`config.mk`:
```
export PLATFORM = ihp-sg13g2
export DESIGN_NAME = sm_color_classifier
export DESIGN_NICKNAME = d
export VERILOG_FILES = /design/src/rtl/sm_color_pkg.sv /design/src/rtl/sm_freq_counter.sv /design/src/rtl/sm_color_classifier.sv
export SDC_FILE = /design/constraint.sdc
export NUM_CORES = 1
export LEC_CHECK = 0
export ABC_CLOCK_PERIOD_IN_PS = 2400
export BUFFER_PORTS_ARGS = -buffer_cell sg13g2_buf_2
export CORE_MARGIN = 25
export CORE_UTILIZATION = 45
export CTS_CLUSTER_SIZE = 4
export DETAILED_ROUTE_END_ITERATION = 10
export PLACE_DENSITY = 0.65
export SLEW_MARGIN = 40
export SYNTH_ARGS = -nofsm -noshare
export SYNTH_HDL_FRONTEND = slang
export SYNTH_SLANG_ARGS = --single-unit
```
`constraint.sdc`:
```
create_clock -name clk -period 2.4 [get_ports clk]
set_input_delay 0.48 -clock clk [delete_from_list [all_inputs] [get_ports clk]]
set_output_delay 0.48 -clock clk [all_outputs]
set_load 0.02 [all_outputs]
```
`src/rtl/sm_color_pkg.sv`:
```
// Shared types, filter/colour codes and the frame classifier for the
// TCS3200-style colour classifier.
package sm_color_pkg;

   typedef enum logic [1:0] {
      COLOR_NONE  = 2'b00,
      COLOR_RED   = 2'b01,
      COLOR_BLUE  = 2'b10,
      COLOR_GREEN = 2'b11
   } color_t;

   localparam logic [1:0] FILT_RED   = 2'b00;
   localparam logic [1:0] FILT_BLUE  = 2'b01;
   localparam logic [1:0] FILT_GREEN = 2'b11;
   localparam logic [1:0] FILT_NONE  = 2'b10;

   typedef enum logic [1:0] {
      IDLE,
      SETTLE,
      GATE,
      CLASSIFY
   } state_t;

   // white: all channels saturated by ambient light; hit: a colour candidate
   typedef struct packed {
      logic   white;
      logic   hit;
      color_t col;
   } class_t;

   function automatic logic [1:0] filt_code(input logic [1:0] ch);
      logic [1:0] code;
      case (ch)
         2'd0:    code = FILT_RED;
         2'd1:    code = FILT_BLUE;
         default: code = FILT_GREEN;
      endcase
      return code;
   endfunction

   function automatic class_t classify(input logic [31:0] r, g, b,
                                       input logic [31:0] white_th, red_max, gb_max);
      class_t res;
      res.white = 1'b0;
      res.hit   = 1'b0;
      res.col   = COLOR_NONE;
      if (r > white_th && g > white_th && b > white_th) begin
         res.white = 1'b1;
      end else if (r > g && r > b && g < red_max && b < red_max) begin
         res.hit = 1'b1;
         res.col = COLOR_RED;
      end else if (b > r && b > g && r < gb_max && g < gb_max) begin
         res.hit = 1'b1;
         res.col = COLOR_BLUE;
      end else if (g > r && g > b && r < gb_max && b < gb_max) begin
         res.hit = 1'b1;
         res.col = COLOR_GREEN;
      end
      return res;
   endfunction

endpackage

```
`src/rtl/sm_freq_counter.sv`:
```
// Synchronises the sensor frequency output, detects rising edges and counts
// them with saturation; cnt_live already includes the current cycle's edge.
module sm_freq_counter #(
   parameter int CNT_W = 12
) (
   input  logic             clk,
   input  logic             rst_n,
   input  logic             sig,
   input  logic             clr,
   input  logic             cnt_en,
   output logic [CNT_W-1:0] cnt_live
);

   logic             sync1, sync2, prev;
   logic             rise;
   logic [CNT_W-1:0] cnt;

   assign rise = sync2 & ~prev;

   always_comb begin
      cnt_live = cnt;
      if (clr) begin
         cnt_live = '0;
      end else if (cnt_en && rise && cnt != '1) begin
         cnt_live = cnt + 1'b1;
      end
   end

   always_ff @(posedge clk or negedge rst_n) begin
      if (!rst_n) begin
         sync1 <= 1'b0;
         sync2 <= 1'b0;
         prev  <= 1'b0;
         cnt   <= '0;
      end else begin
         sync1 <= sig;
         sync2 <= sync1;
         prev  <= sync2;
         cnt   <= cnt_live;
      end
   end

endmodule

```
`src/rtl/sm_color_classifier.sv`:
```
// Sequences the sensor filters, gates per-channel edge counts and classifies
// each completed frame into red/green/blue/none with N-frame confirmation.
module sm_color_classifier
   import sm_color_pkg::*;
#(
   parameter int CNT_W         = 12,
   parameter int GATE_CYCLES   = 256,
   parameter int SETTLE_CYCLES = 4,
   parameter int CONFIRM       = 2,
   parameter int WHITE_TH      = 400,
   parameter int RED_OTHER_MAX = 200,
   parameter int GB_OTHER_MAX  = 300
) (
   input  logic             clk,
   input  logic             rst_n,
   input  logic             en,
   input  logic             cs_out,
   output logic             S0,
   output logic             S1,
   output logic             S2,
   output logic             S3,
   output logic             OE,
   output logic [CNT_W-1:0] red_cnt,
   output logic [CNT_W-1:0] blue_cnt,
   output logic [CNT_W-1:0] green_cnt,
   output logic             meas_valid,
   output logic [1:0]       color
);

   localparam int TMR_MAX = (GATE_CYCLES > SETTLE_CYCLES) ? GATE_CYCLES : SETTLE_CYCLES;
   localparam int TMR_W   = $clog2(TMR_MAX);
   localparam int RUN_W   = $clog2(CONFIRM + 1);

   localparam logic [CNT_W-1:0] WTH  = CNT_W'(WHITE_TH);
   localparam logic [CNT_W-1:0] RMAX = CNT_W'(RED_OTHER_MAX);
   localparam logic [CNT_W-1:0] GMAX = CNT_W'(GB_OTHER_MAX);

   state_t           state, state_nx;
   logic [1:0]       ch, ch_nx;
   logic [TMR_W-1:0] tmr, tmr_nx;
   logic             gate_done, frame_done;
   logic [CNT_W-1:0] cnt_live;
   logic [CNT_W-1:0] hold_r, hold_b, hold_g;
   logic [1:0]       filt;
   class_t           cls;
   color_t           col, col_nx, last, last_nx;
   logic [RUN_W-1:0] run, run_nx;

   assign S0    = 1'b1;
   assign S1    = 1'b0;
   assign OE    = 1'b0;
   assign S2    = filt[1];
   assign S3    = filt[0];
   assign color = col;

   sm_freq_counter #(.CNT_W(CNT_W)) u_cnt (
      .clk      (clk),
      .rst_n    (rst_n),
      .sig      (cs_out),
      .clr      (state != GATE),
      .cnt_en   (state == GATE),
      .cnt_live (cnt_live)
   );

   always_comb begin
      state_nx   = state;
      ch_nx      = ch;
      tmr_nx     = tmr;
      gate_done  = 1'b0;
      frame_done = 1'b0;
      if (!en) begin
         state_nx = IDLE;
         ch_nx    = '0;
         tmr_nx   = '0;
      end else begin
         case (state)
            IDLE: begin
               state_nx = SETTLE;
               ch_nx    = '0;
               tmr_nx   = '0;
            end
            SETTLE: begin
               if (tmr == TMR_W'(SETTLE_CYCLES - 1)) begin
                  state_nx = GATE;
                  tmr_nx   = '0;
               end else begin
                  tmr_nx = tmr + 1'b1;
               end
            end
            GATE: begin
               if (tmr == TMR_W'(GATE_CYCLES - 1)) begin
                  gate_done = 1'b1;
                  tmr_nx    = '0;
                  if (ch == 2'd2) begin
                     state_nx = CLASSIFY;
                  end else begin
                     ch_nx    = ch + 1'b1;
                     state_nx = SETTLE;
                  end
               end else begin
                  tmr_nx = tmr + 1'b1;
               end
            end
            CLASSIFY: begin
               frame_done = 1'b1;
               state_nx   = SETTLE;
               ch_nx      = '0;
               tmr_nx     = '0;
            end
            default: state_nx = IDLE;
         endcase
      end
   end

   always_comb begin
      filt = (state == IDLE) ? FILT_NONE : filt_code(ch);
   end

   always_comb begin
      cls = classify(32'(hold_r), 32'(hold_g), 32'(hold_b),
                     32'(WTH), 32'(RMAX), 32'(GMAX));
   end

   // run==0 means no candidate history; a white frame or en drop resets it
   always_comb begin
      run_nx  = run;
      last_nx = last;
      col_nx  = col;
      if (!en) begin
         run_nx  = '0;
         last_nx = COLOR_NONE;
         col_nx  = COLOR_NONE;
      end else if (frame_done) begin
         if (cls.white) begin
            run_nx  = '0;
            last_nx = COLOR_NONE;
            col_nx  = COLOR_NONE;
         end else if (cls.hit) begin
            if (cls.col == last && run != '0) begin
               run_nx = (run == RUN_W'(CONFIRM)) ? run : run + 1'b1;
            end else begin
               run_nx = RUN_W'(1);
            end
            last_nx = cls.col;
            if (run_nx == RUN_W'(CONFIRM)) begin
               col_nx = cls.col;
            end
         end
      end
   end

   always_ff @(posedge clk or negedge rst_n) begin
      if (!rst_n) begin
         state      <= IDLE;
         ch         <= '0;
         tmr        <= '0;
         hold_r     <= '0;
         hold_b     <= '0;
         hold_g     <= '0;
         red_cnt    <= '0;
         blue_cnt   <= '0;
         green_cnt  <= '0;
         meas_valid <= 1'b0;
         col        <= COLOR_NONE;
         last       <= COLOR_NONE;
         run        <= '0;
      end else begin
         state      <= state_nx;
         ch         <= ch_nx;
         tmr        <= tmr_nx;
         meas_valid <= frame_done;
         col        <= col_nx;
         last       <= last_nx;
         run        <= run_nx;
         if (gate_done) begin
            case (ch)
               2'd0:    hold_r <= cnt_live;
               2'd1:    hold_b <= cnt_live;
               default: hold_g <= cnt_live;
            endcase
         end
         if (frame_done) begin
            red_cnt   <= hold_r;
            blue_cnt  <= hold_b;
            green_cnt <= hold_g;
         end
      end
   end

endmodule

```
==> run metrics, run 1 <==
outcome finished with violations; failing checks fanout limit; Max clock buf depth 2; FF-to-FF setup slack 0.28 ns; Combinational Power Share approximately 8.5%; Yosys warning total 1; Hold EP u_cnt.sync2; TNS Setup 0 ns; Worst Hold Class flop to flop; largest family of logic cells by synthesized area simple AND/OR/NAND/NOR gates; mux cell area share after synthesis 7.70%; Clock transition at path regs 0.03 ns; fraction of layout cells with a size suffix above 1 about an eighth; initial antenna violation count 0; Top FF cell, synth dfrbpq_1; max-fanout violation count 1; Slew @ Worst Pin 0.458 ns; Metal4 Use GR 0.0741%; drt drc 0; vias roughly 4400; Routed Antenna Nets 0; Worst EP arrival roughly 2.3 ns; Final WS setup about 0.28 ns; WL/cell about 28 um; worst slack, placed 0.338 ns; busiest grt layer Metal2; Peak VDD IR 10.5 mV; DR pass1 iterations 5; Seq cells post-synth between 100 and 150; cell count after synthesis roughly 600; Worst Path Max Fanout 7; Final HPWL DP around 15 mm; global-route wire length before repair roughly 30 mm; row count 39; total CTS buffers 17; Hold Slack approximately 0.19 ns; full die area between 0.04 and 0.05 mm^2; total grt overflow 0; DR iter-0 viols 293; critical path capture point type flop; post-route insts no fill 670; R2R cell count 10; Root Driver buf_8; sequential element share of the synthesized area about 50%; H-tree levels 4; worst reg2reg endpoint color[0]; max-slew violations 0; grt Metal2 use between 10% and 20%; Cells on Worst Hold Path 0; xor/xnor share of the synthesized area under 10%; Total Wirelength between 15 and 20 mm; Post CTS Setup Buffer Count 0; Final setup viols 0; leakage power 747 nW; crit start category flop; setup repair after global routing missed its margin no; Via density between 6 and 7; mapped cell area between 0.01 and 0.015 mm^2; Switching Fraction 17.6%; fin util 51.0%; Placer Congestion ~0.5; Clock Latency Late Sink ~0.30 ns; fin crit share 88.2%; # port buffers 44; Syn Area/Cell 17.1 um^2; CTS tree done; Final Critical Period ~2.1 ns; width of the die just over 200 um; Chip Height ~200 um; PD cells 395 mW/mm^2; Compound-Gate Fraction of Synth Area 9.48%; Hold Buf Count CTS 0; post-CTS sizing 0; GRT Resource Usage Total roughly 6.3%; Crit Path Category flop to flop; max-cap viol count 0; worst hold start u_cnt.sync1; nets@finish 670; Starting Density ~47%; Clock Sinks approximately 110; Int Pwr ~3.7 mW; num ports 48; final count of hold timing violations 0; ant diodes 0; Syn-to-layout area delta 9.40%; Sw Pwr just under 0.8 mW; area fraction in and, or, nand and nor cells after synthesis roughly a fifth; worst relative slew slack 81.7%; largest net degree at the start of global routing 17; Metal3 Resource Use GR approximately a tenth; reg-to-reg critical path startpoint hold_g[9]; worst path required time ~2.6 ns; Fin Clk Skew 0.0132 ns; sequential power share 57.9%; Tap Cells 0; Clk pwr share 33.6%; core area 0.0223 mm^2; dpl cells roughly 650; Unique masters post-synth 42; Fmax achieved around 0.47 GHz; Setup crit start hold_g[9]; vias in the first global route about 4500
-- cells in the mapped netlist, types with 9 or more instances --
library cell | count | area [um^2]
mux2_1 | 43 | 780
xor2_1 | 18 | 261
a221oi_1 | 10 | 145
nand4_1 | 12 | 131
nor2b_1 | 19 | 172
a21oi_1 | 23 | 209
buf_1 | 33 | 240
and3_1 | 9 | 114
inv_1 | 27 | 147
nor4_1 | 9 | 98.0
nand2b_1 | 26 | 236
nand2_1 | 67 | 486
nand3_1 | 19 | 172
o21ai_1 | 53 | 481
dfrbpq_1 | 106 | 5190
buf_2 | 9 | 81.6
nor3_1 | 13 | 118
nor2_1 | 40 | 290
xnor2_1 | 18 | 261
-- cells by family (layout without fill, tap and decap cells) --
group                  after synthesis  after routing
other                                2              3
multiplexers                        44             44
AO/OA/AOI/OAI                       99             99
AND/OR/NAND/NOR                    241            241
buffers and inverters               80            141
flip-flops                         106            106
XOR/XNOR                            36             36
-- worst max-delay path by stage --
stage	slack, ns	cells after the start	to
detailed placement	0.34	10	color[1]
floorplan	0.69	10	run[0]
finish	0.28	10	color[0]
global route	0.008	10	color[0]
CTS	0.30	10	color[0]
global placement	0.45	10	color[0]
-- layout make-up --
cell class | count | area [um^2]
Fill cell | 1258 | 10900
Tie cell | 3 | 21.8
Sequential cell | 106 | 5190
Timing Repair Buffer | 88 | 731
Clock buffer | 17 | 749
Multi-Input combinational cell | 420 | 4440
Clock inverter | 6 | 32.7
Inverter | 30 | 191
-- layer usage --
layer / routed length, um / vias up
Metal2: 9310 / 2016
Metal5: 12 / -
Metal1: - / 2257
Metal4: 704 / 2
Metal3: 8920 / 118
-- state kept, by name (all words and copies together) (netlist names), 2 cells and up --
register / flops
blue_cnt: 12
ch: 2
color: 2
green_cnt: 12
hold_b: 12
hold_g: 12
hold_r: 12
last: 2
red_cnt: 12
run: 2
state: 2
tmr: 8
u_cnt.cnt: 12
-- worst max-delay path: stages (launching register included) --
cell and delay (ns):
dfrbpq_1 0.30, inv_8 0.05, a221oi_1 0.31, nand4_1 0.25, nor2b_1 0.18, a221oi_1 0.17, nand3b_1 0.22, nand2_2 0.08
xnor2_1 0.19, and3_1 0.18, o21ai_1 0.07
-- power by group through the flow --
stage | Sequential (mW) | Clock, mW | Combinational (mW)
after floorplan | 2.67 | 0 | 0.178
after detailed placement | 2.62 | 0 | 0.389
after CTS | 2.60 | 1.54 | 0.390
after global placement | 2.62 | 0 | 0.383
final | 2.60 | 1.51 | 0.380
after global routing | 2.61 | 1.60 | 0.425
-- through the flow --
step,total power [mW],instance area (um^2)
finish,4.48,11400
global route,4.63,11400
CTS,4.52,11400
detailed placement,3.01,10600
global placement,3.00,10600
floorplan,2.84,10400
-- placed cells by master, fill, tap and decap left out, drive strengths merged, types with 19 or more instances in the layout --
master,count
dfrbpq,106
buf,105
nand2,68
o21ai,53
mux2,44
nor2,40
inv,36
nand2b,26
a21oi,23
nor2b,21
nand3,19
(Power assumes the default switching activity.)
==> run 2: changes to the inputs <==
--- a/config.mk
+++ b/config.mk
@@ -11,7 +11,7 @@
 export CORE_UTILIZATION = 45
 export CTS_CLUSTER_SIZE = 4
 export DETAILED_ROUTE_END_ITERATION = 10
-export PLACE_DENSITY = 0.65
+export PLACE_DENSITY_LB_ADDON = 0.05
 export SLEW_MARGIN = 40
 export SYNTH_ARGS = -nofsm -noshare
 export SYNTH_HDL_FRONTEND = slang
==> run 2 against run 1 <==
Against the previous run: worst hold slack better by 0.0043 ns; critical path depth unchanged; the flow still finishes with violations (fanout limit); fmax rose by 3.0%.
==> run metrics, run 2 (synthesized netlist as in run 1, its figures left out) <==
DR pass1 iterations 4 (-1); crit start category flop; Total Wirelength 19.5 mm (+3.0%); nets@finish 674 (+0.60%); fraction of layout cells with a size suffix above 1 11.4% (-0.22 points); Fin Clk Skew 0.00617 ns (-0.00704 ns); worst slack, placed 0.161 ns (-0.177 ns); dpl cells 650 (+0.46%); Tap Cells 0 (unchanged); Clock Latency Late Sink 0.30 ns (about the same); fin util 51.1% (+0.12 points); H-tree levels 4 (unchanged); Syn-to-layout area delta 9.66%; Crit Path Category flop to flop; largest net degree at the start of global routing 17 (unchanged); Hold Buf Count CTS 0 (unchanged); Metal4 routed WL 497 um (-29%); Worst Hold Class flop to flop; fin crit share 85.6% (-2.6 points); Metal2 wire length 9.36 mm (+0.47%); worst relative slew slack 85.8% (+4.0 points); Max clock buf depth 2 (unchanged); most frequent cells in the layout 106 x dfrbpq_1, 67 x nand2_1, 53 x o21ai_1; commonest non-fill, non-tap cell in the layout dfrbpq_1; total power draw 4.50 mW (+0.39%); Worst Path Max Fanout 7 (unchanged); GRT Resource Usage Total 6.52% (+0.23 points); full die area 0.0408 mm^2 (unchanged); CTS tree done; multi-input logic area 0.00444 mm^2 (unchanged); Final setup viols 0 (unchanged); row count 39 (unchanged); drt drc 0 (unchanged); final non-filler cell area 0.0114 mm^2 (+0.24%); Via density 6.50 (-0.82%); PD cells 395 mW/mm^2 (+0.15%); DR iter-0 viols 288 (-1.7%); Peak VDD IR 9.81 mV (-6.4%); core area 0.0223 mm^2 (unchanged); Hold Slack 0.197 ns (+0.00434 ns); Root Driver buf_8; total grt overflow 0 (unchanged); vias 4383 (-0.23%); failing checks fanout limit; post-route insts no fill 674 (+0.60%); Worst EP arrival 2.24 ns (-0.06 ns); Chip Height 202 um (unchanged); WL/cell 29.0 um (+2.4%); max-slew violations 0 (unchanged); sequential cell area 0.00519 mm^2 (unchanged); setup repair after global routing missed its margin no; leakage power 744 nW (-0.43%); critical path capture point type flop; Filler Cells Inserted 1265 (+0.56%); initial antenna violation count 0 (unchanged); max-cap viol count 0 (unchanged); Clock Sinks 106 (unchanged); # port buffers 44 (unchanged); routed wl Metal3 9.67 mm (+8.4%); max-fanout violation count 1 (unchanged); global-route wire length before repair 30.8 mm (+2.0%); Starting Density 46.6% (unchanged); dpl cell area 0.0106 mm^2 (+0.19%); Final WS setup 0.346 ns (+0.0621 ns); Fmax achieved 0.487 GHz (+3.0%); Routed Antenna Nets 0 (unchanged); worst path required time 2.59 ns (about the same); vias in the first global route 4520 (+0.65%); width of the die 202 um (unchanged); Slew @ Worst Pin 0.357 ns (-0.101 ns); Placer Congestion 0.503 (+3.0%); total CTS buffers 17 (unchanged); outcome finished with violations; final count of hold timing violations 0 (unchanged); Final HPWL DP 15.5 mm (+4.6%); Clock transition at path regs 0.03 ns (about the same); num ports 48 (unchanged); ant diodes 0 (unchanged); TNS Setup 0 ns (unchanged); Final Critical Period 2.05 ns (-0.0621 ns)
==> run 2: cell types whose count changed in the layout (fill, tap and decap cells not counted), sizes merged <==
cell and change:
buf +4
==> run 2: worst paths after layout <==
check | startpoint | to | slack (ns) | cells after the start
worst max-delay path | hold_g[9] | run[0] | 0.35 | 10
worst min-delay path | u_cnt.sync1 | u_cnt.sync2 | 0.20 | 0
worst max register to register | hold_g[9] | run[0] | 0.35 | 10
worst min register to register | u_cnt.sync1 | u_cnt.sync2 | 0.20 | 0
max in group asynchronous | rst_n | red_cnt[7] | 1.35 | 4
min in group asynchronous | rst_n | hold_r[0] | 0.41 | 1
==> run 2: layer usage <==
layer	up-vias	track usage [%]	share of wire, %
Metal5	-	0	0
Metal4	0	0.0741	2.5
Metal3	83	11.6	50
Metal2	2034	14.7	48
Metal1	2266	-	-
==> run 2: area by class of cell <==
type | count | area share, %
clock buffer | 17 | 6.58
multi-input combinational | 420 | 39.0
clock inverter | 6 | 0.287
timing repair buffer | 92 | 6.66
inverter | 30 | 1.67
tie | 3 | 0.191
sequential | 106 | 45.6
==> run 2: power by group <==
part	internal [mW]	switching, mW	total [mW]
sequential	2.54	0.0510	2.60
combinational	0.148	0.238	0.386
clock	1.01	0.514	1.52
==> run 2: repair_timing <==
item                                    4_1_cts  5_1_grt
gates resized for setup                       0        0
setup buffers                                 0        1
endpoints found under the setup margin        0        2
==> run 2: critical path: stages, from the launching register on <==
cell      delay, ns
dfrbpq_1       0.31
nand2b_1       0.13
nand4_1        0.18
or4_1          0.30
or4_2          0.28
and4_2         0.12
nand3b_1       0.08
nand2_2        0.09
o21ai_1        0.24
and2_1         0.15
a21o_1         0.06
